This design was run with modified .lib files in place of the original ASAP7 PDK's. Gate delays, capacitances and power were changed (see the excerpt below), so these are not the results of the original ASAP7. The PDK's .lef, .gds and wire RC files are unchanged.

**config.mk**
```make
export PLATFORM = asap7
export DESIGN_NAME = rf_wb_arbiter
export DESIGN_NICKNAME = d
export VERILOG_FILES = /design/src/rtl/rf_wb_arbiter_pkg.sv /design/src/rtl/wb_fifo.sv /design/src/rtl/rf_wb_arbiter.sv
export SDC_FILE = /design/constraint.sdc
export NUM_CORES = 1
export LEC_CHECK = 0
export ABC_AREA = 0
export BC_NLDM_LIB_FILES = /design/modified/asap7sc7p5t_AO_RVT_FF_nldm_211120.lib /design/modified/asap7sc7p5t_INVBUF_RVT_FF_nldm_220122.lib /design/modified/asap7sc7p5t_OA_RVT_FF_nldm_211120.lib /design/modified/asap7sc7p5t_SIMPLE_RVT_FF_nldm_211120.lib /design/modified/asap7sc7p5t_SEQ_RVT_FF_nldm_220123.lib
export CAP_MARGIN = 25
export CELL_PAD_IN_SITES_DETAIL_PLACEMENT = 0
export CELL_PAD_IN_SITES_GLOBAL_PLACEMENT = 1
export CORE_ASPECT_RATIO = 1.4
export CORE_MARGIN = 1.2
export CORE_UTILIZATION = 51
export CORNER = BC
export DETAILED_ROUTE_END_ITERATION = 6
export DONT_BUFFER_PORTS = 1
export GPL_TIMING_DRIVEN = 0
export PLACE_DENSITY = 0.85
export SYNTH_ARGS = -nofsm -noshare
export SYNTH_HDL_FRONTEND = slang
export SYNTH_SLANG_ARGS = --single-unit
```
**constraint.sdc**
```tcl
# times in ps, capacitances in fF
create_clock -name clk -period 367 [get_ports clk]
set_input_delay 0 -clock clk [delete_from_list [all_inputs] [get_ports clk]]
set_output_delay 0 -clock clk [all_outputs]
set_load 1 [all_outputs]
```
**src/rtl/rf_wb_arbiter_pkg.sv**
```systemverilog
// rtl/rf_wb_arbiter_pkg.sv - shared types and helpers for the register-file write-back arbiter
package rf_wb_arbiter_pkg;

    localparam int DW_DEF = 16;
    localparam int AW_DEF = 4;

    typedef enum logic [1:0] {
        SRC_ALU = 2'd0,
        SRC_LD  = 2'd1,
        SRC_MD  = 2'd2
    } src_t;

    typedef struct packed {
        logic [AW_DEF-1:0] addr;
        logic [DW_DEF-1:0] data;
    } wb_req_t;

    // Round-robin successor: ALU -> LOAD -> MD -> ALU
    function automatic src_t src_next(input src_t s);
        case (s)
            SRC_ALU: return SRC_LD;
            SRC_LD:  return SRC_MD;
            default: return SRC_ALU;
        endcase
    endfunction

endpackage

```
**src/rtl/wb_fifo.sv**
```systemverilog
// rtl/wb_fifo.sv - small single-write request FIFO exposing per-entry addresses for hazard tracking
module wb_fifo #(
    parameter int DW    = 16,
    parameter int AW    = 4,
    parameter int DEPTH = 2
) (
    input  logic                  clk,
    input  logic                  rst,
    input  logic                  push,
    input  logic [AW+DW-1:0]      push_data,
    input  logic                  pop,
    output logic                  full,
    output logic                  empty,
    output logic [AW+DW-1:0]      head,
    output logic [DEPTH-1:0]      ent_valid,
    output logic [DEPTH*AW-1:0]   ent_addr
);

    localparam int PW = $clog2(DEPTH);

    logic [AW+DW-1:0] mem [DEPTH];
    logic [PW-1:0]    rd_ptr;
    logic [PW-1:0]    wr_ptr;
    logic [PW:0]      count;
    logic             do_push;
    logic             do_pop;

    assign full    = (count == (PW+1)'(DEPTH));
    assign empty   = (count == '0);
    assign do_push = push & ~full;
    assign do_pop  = pop & ~empty;
    assign head    = mem[rd_ptr];

    // Pointer and occupancy tracking; a simultaneous push and pop leaves count unchanged
    always_ff @(posedge clk or negedge rst) begin
        if (!rst) begin
            rd_ptr <= '0;
            wr_ptr <= '0;
            count  <= '0;
        end else begin
            if (do_push) wr_ptr <= wr_ptr + PW'(1);
            if (do_pop)  rd_ptr <= rd_ptr + PW'(1);
            if (do_push && !do_pop)
                count <= count + (PW+1)'(1);
            else if (do_pop && !do_push)
                count <= count - (PW+1)'(1);
        end
    end

    // Payload storage; validity is carried by count, so no reset is needed here
    always_ff @(posedge clk) begin
        if (do_push) mem[wr_ptr] <= push_data;
    end

    for (genvar g = 0; g < DEPTH; g++) begin : g_ent
        logic [PW-1:0] off;
        assign off                  = PW'(g) - rd_ptr;
        assign ent_valid[g]         = ({1'b0, off} < count);
        assign ent_addr[g*AW +: AW] = mem[g][AW+DW-1:DW];
    end

endmodule

```
**src/rtl/rf_wb_arbiter.sv**
```systemverilog
// rtl/rf_wb_arbiter.sv - packs ALU, LOAD and MULDIV results onto the two register-file write ports
module rf_wb_arbiter
    import rf_wb_arbiter_pkg::*;
#(
    parameter int DW    = DW_DEF,
    parameter int AW    = AW_DEF,
    parameter int DEPTH = 2
) (
    input  logic              clk,
    input  logic              rst,
    input  logic              alu_valid,
    input  logic [AW-1:0]     alu_addr,
    input  logic [DW-1:0]     alu_data,
    output logic              alu_ready,
    input  logic              ld_valid,
    input  logic [AW-1:0]     ld_addr,
    input  logic [DW-1:0]     ld_data,
    output logic              ld_ready,
    input  logic              md_valid,
    input  logic [AW-1:0]     md_addr_a,
    input  logic [AW-1:0]     md_addr_b,
    input  logic [DW-1:0]     md_data_a,
    input  logic [DW-1:0]     md_data_b,
    output logic              md_ready,
    output logic              w_enable1,
    output logic              w_enable2,
    output logic [AW-1:0]     addr1,
    output logic [AW-1:0]     addr2,
    output logic [DW-1:0]     d1writeback,
    output logic [DW-1:0]     d2writeback,
    output logic [2**AW-1:0]  pending,
    output logic              idle
);

    localparam int EW = AW + DW;

    logic                alu_full, alu_empty, alu_pop;
    logic                ld_full, ld_empty, ld_pop;
    logic [EW-1:0]       alu_head, ld_head;
    logic [DEPTH-1:0]    alu_ev, ld_ev;
    logic [DEPTH*AW-1:0] alu_ea, ld_ea;

    logic                md_v;
    logic [AW-1:0]       md_aa, md_ab;
    logic [DW-1:0]       md_da, md_db;

    src_t                rr, rr_n, f_src, s_src;
    logic                ld_first, f_v, s_v, md_grant;
    logic [AW-1:0]       f_addr, s_addr;
    logic [DW-1:0]       f_data, s_data;

    logic                n_we1, n_we2;
    logic [AW-1:0]       n_a1, n_a2;
    logic [DW-1:0]       n_d1, n_d2;

    assign alu_ready = ~alu_full;
    assign ld_ready  = ~ld_full;
    assign md_ready  = ~md_v;

    wb_fifo #(.DW(DW), .AW(AW), .DEPTH(DEPTH)) u_alu_fifo (
        .clk(clk), .rst(rst),
        .push(alu_valid & alu_ready), .push_data({alu_addr, alu_data}),
        .pop(alu_pop), .full(alu_full), .empty(alu_empty), .head(alu_head),
        .ent_valid(alu_ev), .ent_addr(alu_ea)
    );

    wb_fifo #(.DW(DW), .AW(AW), .DEPTH(DEPTH)) u_ld_fifo (
        .clk(clk), .rst(rst),
        .push(ld_valid & ld_ready), .push_data({ld_addr, ld_data}),
        .pop(ld_pop), .full(ld_full), .empty(ld_empty), .head(ld_head),
        .ent_valid(ld_ev), .ent_addr(ld_ea)
    );

    // Order the two single sources for this cycle's scan: LOAD leads only when rr points at it
    assign ld_first = (rr == SRC_LD);
    assign f_src    = ld_first ? SRC_LD : SRC_ALU;
    assign s_src    = ld_first ? SRC_ALU : SRC_LD;
    assign f_v      = ld_first ? ~ld_empty : ~alu_empty;
    assign s_v      = ld_first ? ~alu_empty : ~ld_empty;
    assign f_addr   = ld_first ? ld_head[EW-1:DW] : alu_head[EW-1:DW];
    assign s_addr   = ld_first ? alu_head[EW-1:DW] : ld_head[EW-1:DW];
    assign f_data   = ld_first ? ld_head[DW-1:0] : alu_head[DW-1:0];
    assign s_data   = ld_first ? alu_head[DW-1:0] : ld_head[DW-1:0];
    assign md_grant = md_v & ((rr == SRC_MD) | (alu_empty & ld_empty));

    // Grant decision: MD pair takes both ports; otherwise pack up to two non-conflicting singles
    always_comb begin
        n_we1   = 1'b0;
        n_we2   = 1'b0;
        n_a1    = '0;
        n_a2    = '0;
        n_d1    = '0;
        n_d2    = '0;
        alu_pop = 1'b0;
        ld_pop  = 1'b0;
        rr_n    = rr;
        if (md_grant) begin
            n_we1 = 1'b1;
            n_a1  = md_aa;
            rr_n  = SRC_ALU;
            if (md_aa == md_ab) begin
                n_d1 = md_db;
            end else begin
                n_d1  = md_da;
                n_we2 = 1'b1;
                n_a2  = md_ab;
                n_d2  = md_db;
            end
        end else if (f_v) begin
            n_we1 = 1'b1;
            n_a1  = f_addr;
            n_d1  = f_data;
            if (s_v && (s_addr != f_addr)) begin
                n_we2   = 1'b1;
                n_a2    = s_addr;
                n_d2    = s_data;
                alu_pop = 1'b1;
                ld_pop  = 1'b1;
                // both singles served, so MD is next in line regardless of scan order
                rr_n    = SRC_MD;
            end else begin
                alu_pop = ~ld_first;
                ld_pop  = ld_first;
                rr_n    = src_next(f_src);
            end
        end else if (s_v) begin
            n_we1   = 1'b1;
            n_a1    = s_addr;
            n_d1    = s_data;
            alu_pop = ld_first;
            ld_pop  = ~ld_first;
            rr_n    = src_next(s_src);
        end
    end

    // Issue register and round-robin pointer; each grant is presented for exactly one cycle
    always_ff @(posedge clk or negedge rst) begin
        if (!rst) begin
            w_enable1   <= 1'b0;
            w_enable2   <= 1'b0;
            addr1       <= '0;
            addr2       <= '0;
            d1writeback <= '0;
            d2writeback <= '0;
            rr          <= SRC_ALU;
        end else begin
            w_enable1   <= n_we1;
            w_enable2   <= n_we2;
            addr1       <= n_a1;
            addr2       <= n_a2;
            d1writeback <= n_d1;
            d2writeback <= n_d2;
            rr          <= rr_n;
        end
    end

    // MULDIV holding register: ready only when empty, so load and grant never coincide
    always_ff @(posedge clk or negedge rst) begin
        if (!rst) begin
            md_v  <= 1'b0;
            md_aa <= '0;
            md_ab <= '0;
            md_da <= '0;
            md_db <= '0;
        end else if (md_valid && md_ready) begin
            md_v  <= 1'b1;
            md_aa <= md_addr_a;
            md_ab <= md_addr_b;
            md_da <= md_data_a;
            md_db <= md_data_b;
        end else if (md_grant) begin
            md_v  <= 1'b0;
        end
    end

    // Pending mask: every accepted write not yet captured by the register file
    always_comb begin
        pending = '0;
        for (int i = 0; i < DEPTH; i++) begin
            if (alu_ev[i]) pending[alu_ea[i*AW +: AW]] = 1'b1;
            if (ld_ev[i])  pending[ld_ea[i*AW +: AW]]  = 1'b1;
        end
        if (md_v) begin
            pending[md_aa] = 1'b1;
            pending[md_ab] = 1'b1;
        end
        if (w_enable1) pending[addr1] = 1'b1;
        if (w_enable2) pending[addr2] = 1'b1;
    end

    assign idle = alu_empty & ld_empty & ~md_v & ~w_enable1 & ~w_enable2;

endmodule
```
**asap7_excerpts/config.mk**
```make
# From asap7/config.mk (excerpt)
# A value set with ?= is a default, which the design's own settings replace.
export DONT_USE_CELLS          = *x1p*_ASAP7* *xp*_ASAP7*
export DONT_USE_CELLS          += SDF* ICG*
export MIN_ROUTING_LAYER       ?= M2
export MIN_CLK_ROUTING_LAYER   ?= M4
export MAX_ROUTING_LAYER       ?= M7
```
**asap7_excerpts/tech.lef**
```lef
# From asap7/lef/asap7_tech_1x_201209.lef (excerpt)
LAYER M2
  TYPE ROUTING ;
  DIRECTION HORIZONTAL ;
  WIDTH 0.018 ;
  PITCH 0.045 0.036 ;
END M2
LAYER M3
  TYPE ROUTING ;
  DIRECTION VERTICAL ;
  PITCH 0.036 ;
  WIDTH 0.018 ;
END M3
LAYER M4
  TYPE ROUTING ;
  DIRECTION HORIZONTAL ;
  PITCH 0.048 ;
  WIDTH 0.024 ;
END M4
LAYER M5
  TYPE ROUTING ;
  DIRECTION VERTICAL ;
  PITCH 0.048 ;
  WIDTH 0.024 ;
END M5
LAYER M6
  TYPE ROUTING ;
  DIRECTION HORIZONTAL ;
  PITCH 0.064 ;
  WIDTH 0.032 ;
END M6
LAYER M7
  TYPE ROUTING ;
  DIRECTION VERTICAL ;
  PITCH 0.064 ;
  WIDTH 0.032 ;
  TYPE ROUTING ;
  DIRECTION VERTICAL ;
END M7
# From asap7/lef/asap7sc7p5t_28_R_1x_220121a.lef (excerpt)
SITE asap7sc7p5t
  CLASS CORE ;
  SIZE 0.054 BY 0.270 ;
END asap7sc7p5t
```
**asap7_excerpts/setRC.tcl**
```tcl
# From asap7/setRC.tcl (excerpt)
# kohm/um and fF/um, for estimates until the routed wires are extracted.
set_layer_rc -layer M2 -resistance 4.62311E-02 -capacitance 1.84542E-01
set_layer_rc -layer M3 -resistance 3.63251E-02 -capacitance 1.53955E-01
set_layer_rc -layer M4 -resistance 2.03083E-02 -capacitance 1.89434E-01
set_layer_rc -layer M5 -resistance 1.93005E-02 -capacitance 1.71593E-01
set_layer_rc -layer M6 -resistance 1.18619E-02 -capacitance 1.76146E-01
set_layer_rc -layer M7 -resistance 1.25311E-02 -capacitance 1.47030E-01
set_wire_rc -signal -resistance 3.23151E-02 -capacitance 1.73323E-01
set_wire_rc -clock -resistance 5.13971E-02 -capacitance 1.44549E-01
```
**asap7_excerpts/modified/cells.lib**
```liberty
/* modified .lib (not the original values) */
/* An excerpt, not the whole library; the values are the modified ones that the flow read. It holds,
   for a selection of cell families, the type with the most total area after synthesis of run 1. It
   also covers part of the worst setup path after layout of run 1. Delay tables are given for some
   arcs of that path, cut to the rows and columns near its slews and loads. Of an arc's conditions,
   only those that set its delay on the path are kept. Further tables are examples, with their first
   few index points only. All files have the units and conditions of the first. Other cells,
   attributes and tables are omitted. */
/* /design/modified/asap7sc7p5t_AO_RVT_FF_nldm_211120.lib (modified) */
library (asap7sc7p5t_AO_RVT_FF_nldm_211120) {
  delay_model : table_lookup;
  capacitive_load_unit (1,ff);
  leakage_power_unit : "1pW";
  time_unit : "1ps";
  voltage_unit : "1V";
  input_threshold_pct_fall : 50;
  input_threshold_pct_rise : 50;
  nom_voltage : 0.77;
  output_threshold_pct_fall : 50;
  output_threshold_pct_rise : 50;
  slew_lower_threshold_pct_fall : 10;
  slew_lower_threshold_pct_rise : 10;
  slew_upper_threshold_pct_fall : 90;
  slew_upper_threshold_pct_rise : 90;
  lu_table_template (delay_template_7x7_x1) {
    variable_1 : input_net_transition;
    variable_2 : total_output_net_capacitance;
  }
  power_lut_template (power_template_7x7_x1) {
    variable_1 : input_transition_time;
    variable_2 : total_output_net_capacitance;
  }
  cell (AO21x1_ASAP7_75t_R) {
    area : 0.08748;
    leakage_power () {
      value : 73.8136;
    }
    pin (Y) {
      direction : output;
      function : "(A1 * A2) + (B)";
      timing () {
        related_pin : "B";
        timing_sense : positive_unate;
        timing_type : combinational;
        when : "(!A1 * A2)";
        cell_fall (delay_template_7x7_x1) {
          index_1 ("10, 20");
          index_2 ("0.72, 1.44, 2.88");
          values ( \
            "24.9561, 28.3424, 34.2032", \
            "28.1934, 31.6133, 37.5095" \
          );
        }
      }
      internal_power () {
        related_pin : "B";
        when : "(!A1 * !A2)";
        rise_power (power_template_7x7_x1) {
          index_1 ("5, 10");
          index_2 ("0.72, 1.44, 2.88");
          values ( \
            "0.110861, 0.116076, 0.120599", \
            "0.105538, 0.10983, 0.114511" \
          );
        }
      }
    }
    pin (A1) {
      direction : input;
      capacitance : 0.626208;
      rise_capacitance : 0.626208;
      fall_capacitance : 0.617713;
    }
    pin (A2) {
      direction : input;
      capacitance : 0.640515;
      rise_capacitance : 0.640515;
      fall_capacitance : 0.640341;
    }
    pin (B) {
      direction : input;
      capacitance : 0.640808;
      rise_capacitance : 0.633086;
      fall_capacitance : 0.640808;
    }
  }
}
/* /design/modified/asap7sc7p5t_INVBUF_RVT_FF_nldm_220122.lib (modified) */
library (asap7sc7p5t_INVBUF_RVT_FF_nldm_211120) {
  lu_table_template (delay_template_7x7_x1) {
    variable_1 : input_net_transition;
    variable_2 : total_output_net_capacitance;
  }
  cell (BUFx2_ASAP7_75t_R) {
    area : 0.0729;
    leakage_power () {
      value : 56.5361;
    }
    pin (Y) {
      direction : output;
      function : "A";
      timing () {
        related_pin : "A";
        timing_sense : positive_unate;
        timing_type : combinational;
        cell_rise (delay_template_7x7_x1) {
          index_1 ("10, 20, 40");
          index_2 ("5.76, 11.52");
          values ( \
            "20.7855, 28.5441", \
            "23.4934, 31.2509", \
            "27.2907, 35.1222" \
          );
        }
      }
    }
    pin (A) {
      direction : input;
      capacitance : 0.703991;
      rise_capacitance : 0.703991;
      fall_capacitance : 0.703581;
    }
  }
  cell (INVx1_ASAP7_75t_R) {
    area : 0.04374;
    leakage_power () {
      value : 23.1575;
    }
    pin (Y) {
      direction : output;
      function : "!A";
      timing () {
        related_pin : "A";
        timing_sense : negative_unate;
        timing_type : combinational;
        cell_fall (delay_template_7x7_x1) {
          index_1 ("10, 20, 40");
          index_2 ("0.72, 1.44, 2.88");
          values ( \
            "6.97431, 9.36532, 13.4162", \
            "8.78085, 11.989, 16.9435", \
            "11.0342, 15.3597, 22.0593" \
          );
        }
      }
    }
    pin (A) {
      direction : input;
      capacitance : 0.868319;
      rise_capacitance : 0.868271;
      fall_capacitance : 0.868319;
    }
  }
}
/* /design/modified/asap7sc7p5t_OA_RVT_FF_nldm_211120.lib (modified) */
library (asap7sc7p5t_OA_RVT_FF_nldm_211120) {
  lu_table_template (delay_template_7x7_x1) {
    variable_1 : input_net_transition;
    variable_2 : total_output_net_capacitance;
  }
  cell (OA21x2_ASAP7_75t_R) {
    area : 0.10206;
    leakage_power () {
      value : 71.0358;
    }
    pin (Y) {
      direction : output;
      function : "(A1 * B) + (A2 * B)";
      timing () {
        related_pin : "A1";
        timing_sense : positive_unate;
        timing_type : combinational;
        cell_rise (delay_template_7x7_x1) {
          index_1 ("5, 10, 20");
          index_2 ("1.44, 2.88");
          values ( \
            "12.9397, 15.0333", \
            "14.1488, 16.2429", \
            "16.4669, 18.5395" \
          );
        }
      }
    }
    pin (A1) {
      direction : input;
      capacitance : 0.698743;
      rise_capacitance : 0.689436;
      fall_capacitance : 0.698743;
    }
    pin (A2) {
      direction : input;
      capacitance : 0.732794;
      rise_capacitance : 0.732794;
      fall_capacitance : 0.732716;
    }
    pin (B) {
      direction : input;
      capacitance : 0.719043;
      rise_capacitance : 0.719043;
      fall_capacitance : 0.711055;
    }
  }
}
/* /design/modified/asap7sc7p5t_SIMPLE_RVT_FF_nldm_211120.lib (modified) */
library (asap7sc7p5t_SIMPLE_RVT_FF_nldm_250407) {
  lu_table_template (delay_template_7x7) {
    variable_1 : input_net_transition;
    variable_2 : total_output_net_capacitance;
  }
  power_lut_template (power_template_7x7) {
    variable_1 : input_transition_time;
    variable_2 : total_output_net_capacitance;
  }
  cell (AND2x2_ASAP7_75t_R) {
    area : 0.08748;
    cell_leakage_power : 90.4756;
    leakage_power () {
      value : 90.4756;
    }
    pin (Y) {
      direction : output;
      function : "(A * B)";
      timing () {
        related_pin : "A";
        timing_sense : positive_unate;
        timing_type : combinational;
        cell_fall (delay_template_7x7) {
          index_1 ("5, 10, 20");
          index_2 ("1.44, 2.88");
          values ( \
            "16.5636, 19.0905", \
            "18.4686, 20.9956", \
            "22.1936, 24.7219" \
          );
        }
      }
    }
    pin (A) {
      direction : input;
      capacitance : 0.52594;
      rise_capacitance : 0.52594;
      fall_capacitance : 0.515439;
    }
    pin (B) {
      direction : input;
      capacitance : 0.53662;
      rise_capacitance : 0.535809;
      fall_capacitance : 0.53662;
    }
  }
  cell (NAND2x1_ASAP7_75t_R) {
    area : 0.08748;
    cell_leakage_power : 47.4648;
    leakage_power () {
      value : 47.4648;
    }
    pin (Y) {
      direction : output;
      function : "(!A) + (!B)";
      timing () {
        related_pin : "A";
        timing_sense : negative_unate;
        timing_type : combinational;
        cell_rise (delay_template_7x7) {
          index_1 ("5, 10");
          index_2 ("0.72, 1.44");
          values ( \
            "7.44474, 9.36691", \
            "9.01822, 10.9519" \
          );
        }
      }
    }
    pin (A) {
      direction : input;
      capacitance : 1.07898;
      rise_capacitance : 1.07898;
      fall_capacitance : 1.04531;
    }
    pin (B) {
      direction : input;
      capacitance : 1.08055;
      rise_capacitance : 1.07894;
      fall_capacitance : 1.08055;
    }
  }
  cell (NOR2x1_ASAP7_75t_R) {
    area : 0.08748;
    cell_leakage_power : 34.8634;
    leakage_power () {
      value : 34.8634;
    }
    pin (Y) {
      direction : output;
      function : "(!A * !B)";
      timing () {
        related_pin : "A";
        timing_sense : negative_unate;
        timing_type : combinational;
        cell_rise (delay_template_7x7) {
          index_1 ("5, 10");
          index_2 ("0.72, 1.44");
          values ( \
            "8.10003, 10.3552", \
            "9.55497, 11.8821" \
          );
        }
      }
      internal_power () {
        related_pin : "B";
        rise_power (power_template_7x7) {
          index_1 ("5, 10");
          index_2 ("0.72, 1.44");
          values ( \
            "0.728471, 0.745306", \
            "0.709754, 0.723715" \
          );
        }
      }
    }
    pin (A) {
      direction : input;
      capacitance : 1.18749;
      rise_capacitance : 1.1475;
      fall_capacitance : 1.18749;
    }
    pin (B) {
      direction : input;
      capacitance : 1.20357;
      rise_capacitance : 1.20357;
      fall_capacitance : 1.20143;
    }
  }
  cell (OR3x1_ASAP7_75t_R) {
    area : 0.08748;
    cell_leakage_power : 65.526;
    leakage_power () {
      value : 65.526;
    }
    pin (Y) {
      direction : output;
      function : "(A) + (B) + (C)";
    }
    pin (A) {
      direction : input;
      capacitance : 0.62101;
      rise_capacitance : 0.62101;
      fall_capacitance : 0.619844;
    }
    pin (B) {
      direction : input;
      capacitance : 0.582528;
      rise_capacitance : 0.571387;
      fall_capacitance : 0.582528;
    }
    pin (C) {
      direction : input;
      capacitance : 0.613955;
      rise_capacitance : 0.601505;
      fall_capacitance : 0.613955;
    }
  }
  cell (OR4x1_ASAP7_75t_R) {
    area : 0.10206;
    pin (Y) {
      direction : output;
      function : "(A) + (B) + (C) + (D)";
      timing () {
        related_pin : "D";
        timing_sense : positive_unate;
        timing_type : combinational;
        cell_fall (delay_template_7x7) {
          index_1 ("20, 40");
          index_2 ("0.72, 1.44, 2.88");
          values ( \
            "26.9452, 29.7422, 34.303", \
            "29.2505, 32.1069, 36.7334" \
          );
        }
      }
    }
    pin (A) {
      direction : input;
      capacitance : 0.624084;
      rise_capacitance : 0.624084;
      fall_capacitance : 0.622611;
    }
    pin (B) {
      direction : input;
      capacitance : 0.582963;
      rise_capacitance : 0.572037;
      fall_capacitance : 0.582963;
    }
    pin (C) {
      direction : input;
      capacitance : 0.581717;
      rise_capacitance : 0.569683;
      fall_capacitance : 0.581717;
    }
    pin (D) {
      direction : input;
      capacitance : 0.598921;
      rise_capacitance : 0.585836;
      fall_capacitance : 0.598921;
    }
  }
  cell (TIEHIx1_ASAP7_75t_R) {
    area : 0.04374;
    cell_leakage_power : 0.553501;
    leakage_power () {
      value : 0.553501;
    }
    pin (H) {
      direction : output;
      function : "1";
    }
  }
  cell (XOR2x2_ASAP7_75t_R) {
    area : 0.16038;
    cell_leakage_power : 162.452;
    leakage_power () {
      value : 162.452;
    }
    pin (Y) {
      direction : output;
      function : "(A * !B) + (!A * B)";
      timing () {
        related_pin : "A";
        timing_sense : non_unate;
        timing_type : combinational;
        cell_rise (delay_template_7x7) {
          index_1 ("5, 10, 20");
          index_2 ("1.44, 2.88");
          values ( \
            "25.3486, 28.1855", \
            "26.9587, 29.8002", \
            "29.7591, 32.6029" \
          );
        }
      }
    }
    pin (A) {
      direction : input;
      capacitance : 1.29457;
      rise_capacitance : 1.19433;
      fall_capacitance : 1.29457;
    }
    pin (B) {
      direction : input;
      capacitance : 1.40626;
      rise_capacitance : 1.40626;
      fall_capacitance : 1.39776;
    }
  }
}
/* /design/modified/asap7sc7p5t_SEQ_RVT_FF_nldm_220123.lib (modified) */
library (asap7sc7p5t_SEQ_RVT_FF_nldm_220123) {
  lu_table_template (delay_template_7x7) {
    variable_1 : input_net_transition;
    variable_2 : total_output_net_capacitance;
  }
  power_lut_template (passive_power_template_7x1) {
    variable_1 : input_transition_time;
  }
  cell (DFFASRHQNx1_ASAP7_75t_R) {
    area : 0.37908;
    leakage_power () {
      value : 123.936;
    }
    pin (QN) {
      direction : output;
      function : "IQN";
      timing () {
        related_pin : "CLK";
        timing_sense : non_unate;
        timing_type : rising_edge;
        cell_rise (delay_template_7x7) {
          index_1 ("10, 20");
          index_2 ("0.72, 1.44, 2.88");
          values ( \
            "59.2269, 64.6815, 73.6634", \
            "63.3969, 68.8522, 77.8333" \
          );
        }
      }
    }
    pin (CLK) {
      direction : input;
      capacitance : 0.437742;
      rise_capacitance : 0.437742;
      fall_capacitance : 0.437573;
      internal_power () {
        when : "(!D * !RESETN * !SETN * !QN)";
        rise_power (passive_power_template_7x1) {
          index_1 ("5, 10, 20");
          values ( \
            "0.324465, 0.31977, 0.315223" \
          );
        }
      }
    }
    pin (D) {
      direction : input;
      capacitance : 0.542383;
      rise_capacitance : 0.542383;
      fall_capacitance : 0.539845;
    }
    pin (RESETN) {
      direction : input;
      capacitance : 0.698531;
      rise_capacitance : 0.698531;
      fall_capacitance : 0.696264;
    }
    pin (SETN) {
      direction : input;
      capacitance : 1.01308;
      rise_capacitance : 1.01104;
      fall_capacitance : 1.01308;
    }
    ff (IQN,IQNN) {
      clear : "!SETN";
      clocked_on : "CLK";
      next_state : "!D";
      preset : "!RESETN";
    }
  }
}
```
Results with the modified .lib:
==> After elaboration in Yosys (flattened, before gate mapping) <==
Memories as Yosys holds them, arrays and structs flattened.
Cells that the tools add are included.
{ "word_totals": {"ff_bits": 93, "mem_bits_rw": 80, "inputBits": 85, "out_inout_bits": 62, "elab_cells": 190, "mem_count": 2} }
{ "mem_list": {"columns": ["name", "words", "width", "read_ports", "rd_ports_with_merged_regs", "write_ports", "line_no", "rtl"], "rows": [
  ["u_alu_fifo.mem", 2, 20, 3, 0, 1, "wb_fifo.sv:21", "logic [AW+DW-1:0] mem [DEPTH];"],
  ["u_ld_fifo.mem", 2, 20, 3, 0, 1, "wb_fifo.sv:21", null]
]} }
{ "op_classes": {"addsub": 12, "magnitude_cmp": 20, "eq_ne": 8, "mux": 77, "bitwise_logic": 27, "reduce_logical": 26} }
{ "ops": {"columns": ["cell", "count"], "rows": [
  ["two-way mux 16 bit", 17],
  ["OR 16 bit", 7],
  ["less-than comparator 4 x 5 -> 1 bit, second input constant", 8],
  ["two-way mux 4 bit", 9],
  ["two-way mux 1 bit", 33],
  ["demux 1 bit (select 4 bit)", 8],
  [">= comparator 4 x 1 -> 1 bit, second input constant", 8],
  ["two-way mux 2 bit", 8],
  ["logical AND 1 bit", 14],
  ["bitwise AND 1 bit", 11],
  ["logical NOT 2 bit", 4],
  ["less-than comparator 1 x 2 -> 1 bit", 4],
  ["NOT 1 bit", 8],
  ["one-hot mux 2 bit (2 select lines)", 2],
  ["== test 2 bit, second input constant", 3],
  ["nonzero test 2 bit", 3],
  ["adder 1 bit, second input constant", 4],
  ["adder 2 x 1 -> 2 bit, second input constant", 2],
  ["== test 4 bit", 1],
  ["logical NOT 1 bit", 4],
  ["!= test 4 bit", 1],
  ["subtractor 1 bit, first input constant", 4],
  ["subtractor 2 x 1 -> 2 bit, second input constant", 2],
  ["nonzero test 3 bit", 1],
  ["3 further kinds", 4]
]} }

==> Logic depth before layout (Yosys ltp) <==
Gate-level depths: netlist of run 1.
An unclocked memory read counts as a cell.
{ "logic_depth": {"word_depth": 19, "mapped_depth": 8} }

==> Cells and area by module <==
A second synthesis of run 1 with hierarchy kept.
{ "unflattened": {"cells_unflattened": 1033, "hier_area_um2": 139.953} }
{ "by_module_without_submodules": {"columns": ["mod", "n_inst", "cells_per_inst", "area_each_um2", "seq_area_each_um2"], "rows": [
  ["rf_wb_arbiter", 1, 601, 81.867, 32.222],
  ["wb_fifo", 2, 216, 29.043, 13.180]
]} }

==> Least setup slack after synthesis of run 1 <==
OpenSTA, ideal clock, no wires.
{ "synth_path": {"kind": "reg-to-reg", "startpoint": "register u_ld_fifo.rd_ptr", "endpoint": "register u_ld_fifo.rd_ptr", "setup_ps": 22.7, "t_arrival_ps": 274.8, "required_time_ps": 344.3, "slack_ps": 69.5, "path_stages_with_launch": 9, "period_less_slack_ps": 297.5, "cell_sequence": "DFFASRHQNx1 > BUFx6f > AND2x2 > AO21x2 > XOR2x2 > OR5x1 > BUFx3 > AND3x1 > XNOR2x2"} }
{ "synth_via": {"elab_chain_len": 8} }
{ "synth_lines": {"columns": ["item", "line_no", "rtl"], "rows": [
  ["start: declaration", "wb_fifo.sv:22", "logic [PW-1:0] rd_ptr;"],
  ["start signal: assignment", "wb_fifo.sv:42", "if (do_pop) rd_ptr <= rd_ptr + PW'(1);"],
  ["memory read (2 x 20 bit)", null, null],
  ["two-way mux 4 bit (on tied branches)", "rf_wb_arbiter.sv:81, rf_wb_arbiter.sv:80", null],
  ["!= test 4 bit", "rf_wb_arbiter.sv:113", "if (s_v && (s_addr != f_addr)) begin"],
  ["logical AND 1 bit", "rf_wb_arbiter.sv:113", null],
  ["two-way mux 1 bit", "rf_wb_arbiter.sv:113", null],
  ["two-way mux 1 bit", "rf_wb_arbiter.sv:109", "end else if (f_v) begin"],
  ["two-way mux 1 bit", "rf_wb_arbiter.sv:97", "if (md_grant) begin"],
  ["bitwise AND 1 bit", "wb_fifo.sv:31", "assign do_pop = pop & ~empty;"]
]} }
Parallel ways exist; a longest one is shown, timed or not.
A chain may end at the register's enable or synchronous reset.

==> Worst setup path in the final report of run 1 <==
{ "layout_path": {"startpoint": "register md_ab[3]", "endpoint": "output pending[10]"} }
{ "layout_via": {"elab_chain_len": 10} }
{ "layout_lines": {"columns": ["item", "line_no", "rtl"], "rows": [
  ["start: declaration", "rf_wb_arbiter.sv:44", "logic [AW-1:0] md_aa, md_ab;"],
  ["start signal: assignment", "rf_wb_arbiter.sv:168", "md_ab <= md_addr_b;"],
  ["less-than comparator 4 x 5 -> 1 bit (implied by the code) or >= comparator 4 x 1 -> 1 bit (tied branches)", "rf_wb_arbiter.sv:185", "pending[md_ab] = 1'b1;"],
  ["logical AND 1 bit (implied by the code)", "rf_wb_arbiter.sv:185", null],
  ["two-way mux 1 bit (implied by the code)", "rf_wb_arbiter.sv:185", null],
  ["demux 1 bit (select 4 bit) (*)", "rf_wb_arbiter.sv:185", null],
  ["OR 16 bit (no line) (*)", null, null],
  ["two-way mux 16 bit (*)", "rf_wb_arbiter.sv:183", "if (md_v) begin"],
  ["OR 16 bit (no line)", null, null],
  ["two-way mux 16 bit (*)", "rf_wb_arbiter.sv:187", "if (w_enable1) pending[addr1] = 1'b1;"],
  ["OR 16 bit (no line)", null, null],
  ["two-way mux 16 bit (*)", "rf_wb_arbiter.sv:188", "if (w_enable2) pending[addr2] = 1'b1;"],
  ["end: declaration", "rf_wb_arbiter.sv:31", "output logic [2**AW-1:0] pending,"]
]} }
Mark *: on every way between the ends. The rest lies on a longest branch, timed or not.

==> Cells and area after synthesis of run 1, for the excerpt's cell types <==
{ "synth_cells_by_type": {"columns": ["cell", "count", "area_um2"], "rows": [
  ["DFFASRHQNx1", 93, 35.254],
  ["AO21x1", 128, 11.197],
  ["NOR2x1", 110, 9.623],
  ["AND2x2", 84, 7.348],
  ["NAND2x1", 64, 5.599],
  ["BUFx2", 69, 5.030],
  ["INVx1", 111, 4.855],
  ["OA21x2", 33, 3.368],
  ["OR3x1", 29, 2.537],
  ["XOR2x2", 8, 1.283],
  ["OR4x1", 12, 1.225],
  ["TIEHIx1", 1, 0.044],
  ["types not in the excerpt (26)", 320, 52.430],
  ["all cells", 1062, 139.793]
]} }

==> Worst setup path after layout of run 1, arc by arc <==
Extracted parasitics: loads include the wires, and delays are computed at the effective capacitance, not at the whole load.
{ "layout_path_start": {"kind": "reg-to-output", "launch_clock_arrival_ps": 68.3} }
{ "layout_path_arcs": {"columns": ["cell", "arc", "edge_in_out", "input_wire_delay_ps", "input_slew_ps", "fanout", "output_load_fF", "arc_delay_ps"], "rows": [
  ["DFFASRHQNx1", "CLK to QN", "rise to rise", 0.0, 14.6, 1, 0.78, 61.6],
  ["BUFx2", "A to Y", "rise to rise", 0.1, 20.9, 10, 11.21, 29.9],
  ["INVx1", "A to Y", "rise to fall", 1.9, 38.9, 2, 1.23, 13.9],
  ["AND2x2", "A to Y", "fall to fall", 0.1, 17.3, 4, 2.80, 23.4],
  ["AO32x1", "B1 to Y", "fall to fall", 0.3, 12.6, 1, 0.97, 36.2],
  ["AO222x2", "C1 to Y", "fall to fall", 0.1, 15.2, 1, 2.18, 49.9],
  ["OR4x1", "D to Y", "fall to fall", 0.4, 21.2, 1, 0.89, 27.7],
  ["AO21x1", "B to Y", "fall to fall", 0.1, 10.4, 1, 1.18, 27.2]
]} }
{ "layout_path_end": {"t_arrival_ps": 341.2, "required_time_ps": 367.0, "slack_ps": 25.8} }

Results with the modified .lib:
==> results of run 1 <==
## report_power, final
part	total, uW	internal [uW]	switching, uW
clock network	753	486	267
logic	3870	2100	1770
registers	1620	1270	351
## worst max-delay path, stage by stage, from the launching register on
cell	delay, ps
DFFASRHQNx1	62
BUFx2	30
INVx1	14
AND2x2	23
AO32x1	36
AO222x2	50
OR4x1	28
AO21x1	27
## sequential cells by signal, summed over array words and instances (netlist names)
| signal | cells |
|---|---|
| u_alu_fifo.count | 2 |
| u_alu_fifo.mem | 40 |
| d1writeback | 16 |
| u_ld_fifo.count | 2 |
| u_alu_fifo.rd_ptr | 1 |
| addr2 | 4 |
| md_ab | 4 |
| md_v | 1 |
| u_alu_fifo.wr_ptr | 1 |
| addr1 | 4 |
| u_ld_fifo.wr_ptr | 1 |
| md_da | 16 |
| w_enable2 | 1 |
| w_enable1 | 1 |
| u_ld_fifo.mem | 40 |
| rr | 2 |
| d2writeback | 16 |
| md_db | 16 |
| md_aa | 4 |
| u_ld_fifo.rd_ptr | 1 |
## kinds of logic (layout without fill, tap and decap cells)
family / count (synthesis) / count (layout) / synth area share, %
and+or+nand+nor: 354 / 354 / 22.5
AOI/OAI and AO/OA: 331 / 331 / 26.1
buffers and inverters: 188 / 785 / 7.72
DFF: 173 / 173 / 41.9
xor gates and xnor gates: 15 / 15 / 1.72
other: 1 / 93 / 0.0313
## stage by stage
step / util [%] / area [sq um]
after floorplan: - / 144
after global placement: 55.4 / 148
after detailed placement: 55.4 / 148
after CTS: 64.7 / 173
after global routing: 72.8 / 194
final: 72.8 / 194
## layout by cell type (no fill, tap or decap), drive strengths merged, types with 36 or more instances in the layout
master	netlist	final
NAND2	64	64
DFFHQN	80	80
INV	113	118
BUF	75	667
NOR2	110	110
AO32	36	36
AO21	132	132
TIEHI	1	93
AOI21	52	52
AND2	84	84
DFFASRHQN	93	93
## per-layer routing
layer / part of all wire, % / wire [um] / track usage, %
M7: 0 / 0 / 0
M6: 0 / 0 / 0
M5: 5.1 / 210 / 4.41
M4: 8.9 / 368 / 2.76
M3: 56 / 2310 / 27.4
M2: 30 / 1230 / 23.8
## worst paths after layout
kind / startpoint / to / cells after the start
setup / recovery: md_ab[3]$_DFFE_PN0P_ / pending[10] / 7
hold / removal: md_data_a[13] / md_da[13]$_DFFE_PN0P_ / 7
setup reg to reg: u_alu_fifo.rd_ptr$_DFFE_PN0P_ / u_alu_fifo.count[0]$_DFFE_PN0P_ / 8
hold reg to reg: md_db[7]$_DFFE_PN0P_ / d2writeback[7]$_DFF_PN0_ / 1
max in group asynchronous: rst / md_db[9]$_DFFE_PN0P_ / 8
min in group asynchronous: rst / md_aa[0]$_DFFE_PN0P_ / 8
## layout make-up
cell class,instances,share of cell area (%)
Sequential cell,173,30.1
Tie cell,93,2.09
Multi-Input combinational cell,700,36.2
Buffer,75,2.99
Clock inverter,5,0.172
Clock buffer,27,2.41
Tap cell,142,2.13
Inverter,113,2.56
Timing Repair Buffer,565,21.3
==> run metrics, run 1 <==
status=completed; top post-synthesis cells by area=DFFASRHQNx1 25%, DFFHQNx1 17%, AO21x1 8.0%, NOR2x1 6.9%, AND2x2 5.3%; LEAKAGE=around 0.08 uW; Fin Setup TNS=0 ps; clk_skew=between 5 and 6 ps; Initial Util=52.3%; post-synth cell types=38; Tot Pwr=about 6200 uW; Post-synth top flop=DFFASRHQNx1; DRC viols=0; crit path max fanout=10; H-tree Lvls=4; crit end category=primary output; multi-input logic area=70.4 sq um; WL per Instance=2.18 um; Min Hold Slack=a little under 6 ps; clock slew at reported path FFs=around 15 ps; synthesized instance count=1062; grt ovf=0; Root Buffer=BUFx4; # fillers=1300; Final ANT Viol Nets=0; drt initial violations=315; Post-CTS Hold Buffers=268; fin crit share=93.0%; Tmin final=341 ps; total clock buffers created by CTS=17; dpl cells=1296; post-synthesis cell area=140 sq um; CP arrival=341 ps; area share of the largest cell type after synthesis=roughly a quarter; vias in the first global route=10800; PwrDens=32100 nW/um^2; most frequent cell after synthesis=AO21x1; Synth top cells by count=128 x AO21x1, 111 x INVx1, 110 x NOR2x1; flop2flop setup slack=~32 ps; crit start category=flip-flop; required time worst endpoint=around 370 ps; Max IR drop VDD=8660 uV; RSZ-0062 raised after global routing=false; Routed WL=4.12 mm; Slew headroom=56.0%; post-layout worst setup margin=between 20 and 30 ps; FF+latch area=58.6 sq um; fmax=2930 MHz; CTS Buffer Depth=2; register area share after synthesis=between 40% and 50%; Slew Viols, Final=0; Layout Nets=1823; flip-flop and latch count after synthesis=173; cell accounting for the most synthesized area=DFFASRHQNx1; num rows=between 70 and 80; die area=360 sq um; fraction of layout cells with a size suffix above 1=between 40% and 50%; Clock Latency Late Sink=a little under 70 ps; CTS tree=built; Vias=approximately 13000; hpwl dp=between 2 and 3 mm; GP Congestion=0.591; first-pass GRT wire length=5.46 mm; Layout area overhead=39.1%; post-CTS setup buffers=0; pre-CTS setup slack=48.3 ps; total core area=267 sq um; GRT Total Usage=12.1%; Port Buffers=0; Top Ports=147; Cell Count, Final, Fillers Out=approximately 1900; path type of the worst min-delay path=in -> reg; Max Cap Viol=0; height of the die=roughly 22 um; asr flop ratio synth=53.8%; die outline width=about 16 um; Final Hold Violating Endpoints=0; final setup vio count=0; Crit Path Category=reg -> out; 1st-pass router iterations=4; largest net degree at the start of global routing=94; n_diodes=0; Worst Tran Pin Value=141 ps; Vias/cell=6.91; Synth Warn #=1; Sink Count=roughly 170; synthesized area per cell=0.132 sq um
Power figures use the tool's default switching activity.
==> run 2, diff against run 1 <==
--- a/config.mk
+++ b/config.mk
@@ -8,16 +8,14 @@
 export ABC_AREA = 0
 export BC_NLDM_LIB_FILES = /design/modified/asap7sc7p5t_AO_RVT_FF_nldm_211120.lib /design/modified/asap7sc7p5t_INVBUF_RVT_FF_nldm_220122.lib /design/modified/asap7sc7p5t_OA_RVT_FF_nldm_211120.lib /design/modified/asap7sc7p5t_SIMPLE_RVT_FF_nldm_211120.lib /design/modified/asap7sc7p5t_SEQ_RVT_FF_nldm_220123.lib
 export CAP_MARGIN = 25
-export CELL_PAD_IN_SITES_DETAIL_PLACEMENT = 0
-export CELL_PAD_IN_SITES_GLOBAL_PLACEMENT = 1
 export CORE_ASPECT_RATIO = 1.4
 export CORE_MARGIN = 1.2
-export CORE_UTILIZATION = 51
+export CORE_UTILIZATION = 60
 export CORNER = BC
 export DETAILED_ROUTE_END_ITERATION = 6
 export DONT_BUFFER_PORTS = 1
 export GPL_TIMING_DRIVEN = 0
-export PLACE_DENSITY = 0.85
+export PLACE_DENSITY = 0.8
 export SYNTH_ARGS = -nofsm -noshare
 export SYNTH_HDL_FRONTEND = slang
 export SYNTH_SLANG_ARGS = --single-unit
Results with the modified .lib:
==> run metrics, run 2 (synthesis results as in run 1) <==
commonest cells after routing, fill and taps aside=631 x BUFx2, 128 x AO21x1, 113 x INVx1, 110 x NOR2x1; PwrDens=33100 nW/um^2 (+2.9%); Clock Latency Late Sink=72 ps (+3 ps); Vias=14500 (+11%); 1st-pass router iterations=4 (unchanged); H-tree Lvls=4 (unchanged); combinational power share=62.3% (+0.3 points); hpwl dp=2.56 mm (-5.0%); height of the die=20.5 um (-7.0%); # fillers=773 (-41%); vias in the first global route=11100 (+3.0%); n_diodes=0 (unchanged); CP arrival=341 ps (about the same); WL M2=1.21 mm (-1.5%); Psw=2550 uW (+6.9%); clock slew at reported path FFs=13 ps (-2 ps); Final ANT Viol Nets=0 (unchanged); fraction of power consumed by sequential logic=25.8% (-0.2 points); Layout Nets=1822 (-0.055%); Sw Ratio=39.8% (+1.6 points); total clock buffers created by CTS=17 (unchanged); RSZ-0062 raised after global routing=false; status=completed; die outline width=15.3 um (-6.7%); Port Buffers=0 (unchanged); DRC viols=0 (unchanged); final core utilization=84.8% (+12 points); Vias/cell=7.69 (+11%); Worst Tran Pin Value=176 ps (+35.3 ps); WL per Instance=2.64 um (+21%); num rows=66 (-7.0%); drt initial violations=555 (+76%); grt ovf=0 (unchanged); total core area=229 sq um (-14%); first-pass GRT wire length=5.59 mm (+2.4%); Initial Util=61.0% (+8.7 points); Slew Viols, Final=0 (unchanged); most common cell after layout, fill and taps aside=BUFx2; clock share of power=11.9% (-0.2 points); CTS Buffer Depth=2 (unchanged); fmax=2930 MHz (about the same); clk_skew=7.58 ps (+2.56 ps); Slew headroom=45.0% (-11 points); path type of the worst min-delay path=in -> reg; Post-CTS Hold Buffers=265 (-1.1%); Max Cap Viol=0 (unchanged); WL M4=682 um (+85%); fin crit share=93.0% (about the same); Reg2Reg Depth=8 (unchanged); largest net degree at the start of global routing=94 (unchanged); Routed WL=4.96 mm (+21%); die area=313 sq um (-13%); LEAKAGE=0.0787 uW (about the same); Fin Setup TNS=0 ps (unchanged); P_int=3860 uW (+0.15%); largest registers=u_alu_fifo.mem (40), u_ld_fifo.mem (40); post-CTS setup buffers=0 (unchanged); Sink Count=173 (unchanged); crit path max fanout=10 (unchanged); fraction of layout cells with a size suffix above 1=49.2% (-0.086 points); Layout area overhead=38.9%; final setup vio count=0 (unchanged); wire length on M3=2.64 mm (+14%); Final Hold Violating Endpoints=0 (unchanged); Root Buffer=BUFx4; Crit Path Category=reg -> out; Worst Hold Depth=6 (-1); Tmin final=341 ps (+0.0183 ps); multi-input logic area=70.4 sq um (unchanged); Max IR drop VDD=8920 uV (+2.9%); required time worst endpoint=367 ps (about the same); Top Ports=147 (unchanged); FF+latch area=58.6 sq um (unchanged); GP Congestion=0.658 (+11%); crit start category=flip-flop; crit end category=primary output; CTS tree=built; GRT Total Usage=14.3% (+2.3 points)
==> run 2: cell types whose count changed in the layout (fill, tap and decap cells not counted) <==
cell and delta:
INVx3 -2, INVx1 +1, INVx2 +3, BUFx4f -1, BUFx2 -1, BUFx6f -2, BUFx16f +1
==> run 2: per-layer routing <==
layer	GRT usage, %	part of all wire (%)	vias to the layer above
M1	-	-	4925
M2	26.8	24	7335
M3	32.6	53	1852
M4	3.36	14	361
M5	6.63	8.7	5
M6	0	0.060	0
M7	0	0	-
==> run 2: power groups by stage <==
stage	clock network, uW	logic (uW)	registers, uW
floorplan	0	2690	1580
global placement	0	2990	1630
finish	767	4000	1650
detailed placement	0	3010	1630
CTS	746	3440	1610
global route	778	4080	1670
==> run 2: final timing paths <==
path                                                   end                          start  slack, ps
max in group asynchronous        d1writeback[15]$_DFF_PN0_                            rst        285
min reg2reg                      d2writeback[10]$_DFF_PN0_          md_db[10]$_DFFE_PN0P_         62
min in group asynchronous             md_ab[1]$_DFFE_PN0P_                            rst         16
min                        u_alu_fifo.count[0]$_DFFE_PN0P_                      alu_valid        0.2
max                                            pending[10]           md_ab[3]$_DFFE_PN0P_         26
max reg2reg                u_alu_fifo.count[0]$_DFFE_PN0P_  u_alu_fifo.rd_ptr$_DFFE_PN0P_         31
==> run 2: per-stage QoR <==
stage / hold WS, ps / setup WS (ps) / power, uW / area, sq um / std cells
2_1_floorplan: -26.0 / 69.5 / 4270 / 144 / 1154
3_5_place_dp: -25.4 / 50.4 / 4640 / 148 / 1286
5_1_grt: 0.227 / 19.1 / 6520 / 194 / 1882
6_report: 0.153 / 25.8 / 6420 / 194 / 1882
4_1_cts: -61.1 / 30.2 / 5800 / 172 / 1583
3_3_place_gp: -20.7 / 51.5 / 4610 / 148 / 1286
==> run 2: cell type report <==
class,instances,area share (%)
Tie cell,93,2.10
Inverter,113,2.56
Clock buffer,25,2.37
Sequential cell,173,30.2
Tap cell,132,1.98
Timing Repair Buffer,564,21.3
Multi-Input combinational cell,700,36.3
Buffer,75,3.00
Clock inverter,7,0.210
==> run 2: worst max-delay path: stages, from the launching register on <==
cell and delay, ps:
DFFASRHQNx1 64, BUFx2 31, INVx1 14, AND2x2 24
AO32x1 36, AO222x2 47, OR4x1 27, AO21x1 27
==> run 3, diff against run 2 <==
--- a/config.mk
+++ b/config.mk
@@ -5,7 +5,7 @@
 export SDC_FILE = /design/constraint.sdc
 export NUM_CORES = 1
 export LEC_CHECK = 0
-export ABC_AREA = 0
+export ABC_AREA = 1
 export BC_NLDM_LIB_FILES = /design/modified/asap7sc7p5t_AO_RVT_FF_nldm_211120.lib /design/modified/asap7sc7p5t_INVBUF_RVT_FF_nldm_220122.lib /design/modified/asap7sc7p5t_OA_RVT_FF_nldm_211120.lib /design/modified/asap7sc7p5t_SIMPLE_RVT_FF_nldm_211120.lib /design/modified/asap7sc7p5t_SEQ_RVT_FF_nldm_220123.lib
 export CAP_MARGIN = 25
 export CORE_ASPECT_RATIO = 1.4
Results with the modified .lib:
==> run metrics, run 3 <==
Clock Latency Late Sink=72 ps (about the same); commonest cells after routing, fill and taps aside=626 x BUFx2, 166 x AO21x1, 136 x NAND2x1, 131 x INVx1, 116 x NOR2x1; first-pass GRT wire length=5.99 mm (+7.2%); hpwl dp=2.77 mm (+8.3%); Vias/cell=7.59 (-1.3%); clock share of power=11.2% (-0.7 points); clk_skew=6.26 ps (-1.32 ps); PwrDens=32700 nW/um^2 (-1.2%); n_diodes=0 (unchanged); GP Congestion=0.618 (-6.1%); status=complete, but fails checks; Initial Util=61.3% (+0.24 points); Layout Nets=1962 (+7.7%); fin crit share=91.3% (-1.7 points); DRC viols=0 (unchanged); most frequent cell after synthesis=AO21x1; Sink Count=173 (unchanged); total core area=244 sq um (+6.5%); WL per Instance=2.61 um (-1.0%); num rows=68 (+3.0%); post-synth cell types=39 (+2.6%); Worst Tran Pin Value=144 ps (-32.2 ps); Slew headroom=55.1% (+10 points); CTS Buffer Depth=2 (unchanged); vias in the first global route=11900 (+6.8%); Max IR drop VDD=9930 uV (+11%); die outline width=15.7 um (+2.9%); LEAKAGE=0.0815 uW (+3.6%); total clock buffers created by CTS=17 (unchanged); combinational power share=65.2% (+2.9 points); post-layout worst setup margin=32.1 ps (+6.30 ps); Slew Viols, Final=0 (unchanged); Max Cap Viol=0 (unchanged); largest net degree at the start of global routing=86 (-8.5%); largest registers=u_alu_fifo.mem (40), u_ld_fifo.mem (40); synthesized instance count=1181 (+11%); Post-synth top flop=DFFASRHQNx1; Routed WL=5.29 mm (+6.5%); Tmin final=335 ps (-6.30 ps); Synth top cells by count=166 x AO21x1, 136 x NAND2x1, 131 x INVx1; post-synthesis cell area=149 sq um (+6.9%); flop2flop setup slack=40 ps (+9 ps); CTS tree=built; drt initial violations=465 (-16%); fraction of power consumed by sequential logic=23.6% (-2.2 points); die area=332 sq um (+5.9%); GRT Total Usage=14.4% (+0.11 points); crit path max fanout=6 (-4); Top Ports=147 (unchanged); Synth Warn #=1 (unchanged); cell accounting for the most synthesized area=DFFASRHQNx1; Reg2Reg Depth=9 (+1); CP arrival=335 ps (-6 ps); crit start category=flip-flop; final setup vio count=0 (unchanged); fraction of layout cells with a size suffix above 1=44.3% (-4.9 points); 1st-pass router iterations=4 (unchanged); Hold Crit Endpoint=u_alu_fifo.mem[1][17]$_DFFE_PP_; top post-synthesis cells by area=DFFASRHQNx1 24%, DFFHQNx1 16%, AO21x1 9.7%, NAND2x1 8.0%, NOR2x1 6.8%; Layout area overhead=37.5%; Crit Path Category=reg -> out; synthesized area per cell=0.127 sq um (-3.9%); Root Buffer=BUFx4; flip-flop and latch count after synthesis=173 (unchanged); clock slew at reported path FFs=13 ps (about the same); pre-CTS setup slack=62.8 ps (+12.4 ps); Min Hold Slack=-0.0977 ps (-0.251 ps); Vias=15400 (+6.2%); path type of the worst min-delay path=in -> reg; failing checks=negative hold slack; Port Buffers=0 (unchanged); required time worst endpoint=367 ps (about the same); area share of the largest cell type after synthesis=23.6% (-1.6 points); P_int=3910 uW (+1.2%); Psw=2800 uW (+9.7%); crit end category=primary output; R2R Path End=u_ld_fifo.count[1]$_DFFE_PN0P_; Sw Ratio=41.8% (+2.0 points); fmax=2990 MHz (+1.9%); most common cell after layout, fill and taps aside=BUFx2; Final Hold Violating Endpoints=1 (+1); height of the die=21.1 um (+3.0%); register area share after synthesis=39.2% (-2.7 points); grt ovf=0 (unchanged); RSZ-0062 raised after global routing=false; Fin Setup TNS=0 ps (unchanged); Worst Hold Depth=7 (+1); Final ANT Viol Nets=0 (unchanged); worst hold start=alu_addr[1]; H-tree Lvls=4 (unchanged); asr flop ratio synth=53.8% (unchanged); FF-to-FF Start=u_ld_fifo.count[0]$_DFFE_PN0P_
[run 3: changes by cell type after synthesis, moves of 13 or more]
cell	before	now
AO32x1	36	12
AND5x1	1	14
AO21x1	128	166
OAI21x1	2	41
OA21x2	33	80
OR3x1	29	4
AOI21x1	52	14
INVx1	111	131
BUFx3	1	16
NAND2x1	64	136
BUFx2	69	40
AND3x1	35	70
AND2x2	84	24
OR5x1	3	16
[run 3: kinds of logic after synthesis]
logic type | count (synthesis) | synth area share, %
XOR/XNOR | 14 | 1.52
flip-flops | 173 | 39.2
AO/OA/AOI/OAI | 356 | 24.5
AND/OR/NAND/NOR | 426 | 26.3
other | 1 | 0.0293
buffers and inverters | 211 | 8.45
[run 3: metal layers]
metal  track usage (%)  routed length, um
M7                   0                 18
M6                   0                  1
M5                6.87                478
M4                2.98                628
M3                33.4               2860
M2                26.6               1300
[run 3: stage by stage]
stage	utilization, %	std cells	total power (uW)	instance area [sq um]
after detailed placement	64.6	1409	4990	157
after CTS	75.3	1729	6140	184
after global placement	64.6	1409	4960	157
after global routing	84.3	2025	6810	206
after floorplan	-	1273	4590	153
final	84.3	2025	6710	206
[run 3: cell type report]
| type | count | area [sq um] |
|---|---|---|
| clock inverter | 2 | 0.131 |
| multi-input combinational | 796 | 78.2 |
| timing repair buffer | 585 | 43.2 |
| inverter | 140 | 6.30 |
| tie | 93 | 4.07 |
| buffer | 71 | 6.33 |
| sequential | 173 | 58.6 |
| tap | 136 | 3.97 |
| clock buffer | 29 | 4.74 |
| fill | 842 | 38.4 |
[run 3: how the worst max path moves through the flow]
stage | start | to | depth (start not counted)
CTS | md_ab[0]$_DFFE_PN0P_ | pending[10] | 5
floorplan | u_ld_fifo.count[0]$_DFFE_PN0P_ | u_ld_fifo.count[0]$_DFFE_PN0P_ | 8
finish | md_ab[0]$_DFFE_PN0P_ | pending[10] | 5
detailed placement | u_ld_fifo.count[0]$_DFFE_PN0P_ | u_ld_fifo.count[0]$_DFFE_PN0P_ | 8
global placement | u_ld_fifo.count[0]$_DFFE_PN0P_ | u_ld_fifo.count[0]$_DFFE_PN0P_ | 8
global route | md_ab[0]$_DFFE_PN0P_ | pending[10] | 5
[run 3: timing repair]
action,in CTS,in global routing
hold buffers,289,295
setup buffers,0,0
endpoints found under the setup margin,0,0
endpoints found under the hold margin,220,103
[run 3: critical path, cell delays in order (launching register included)]
cell and delay (ps):
DFFASRHQNx1 95, INVx1 45, NOR2x1 33, AO32x1 52, AOI21x1 26, NAND3x1 11
[run 3: power by group through the flow]
stage	clock [uW]	combinational, uW	sequential, uW
6_report	752	4380	1590
5_1_grt	760	4450	1600
4_1_cts	728	3860	1550
3_5_place_dp	0	3420	1570
3_3_place_gp	0	3390	1570
2_1_floorplan	0	3060	1530
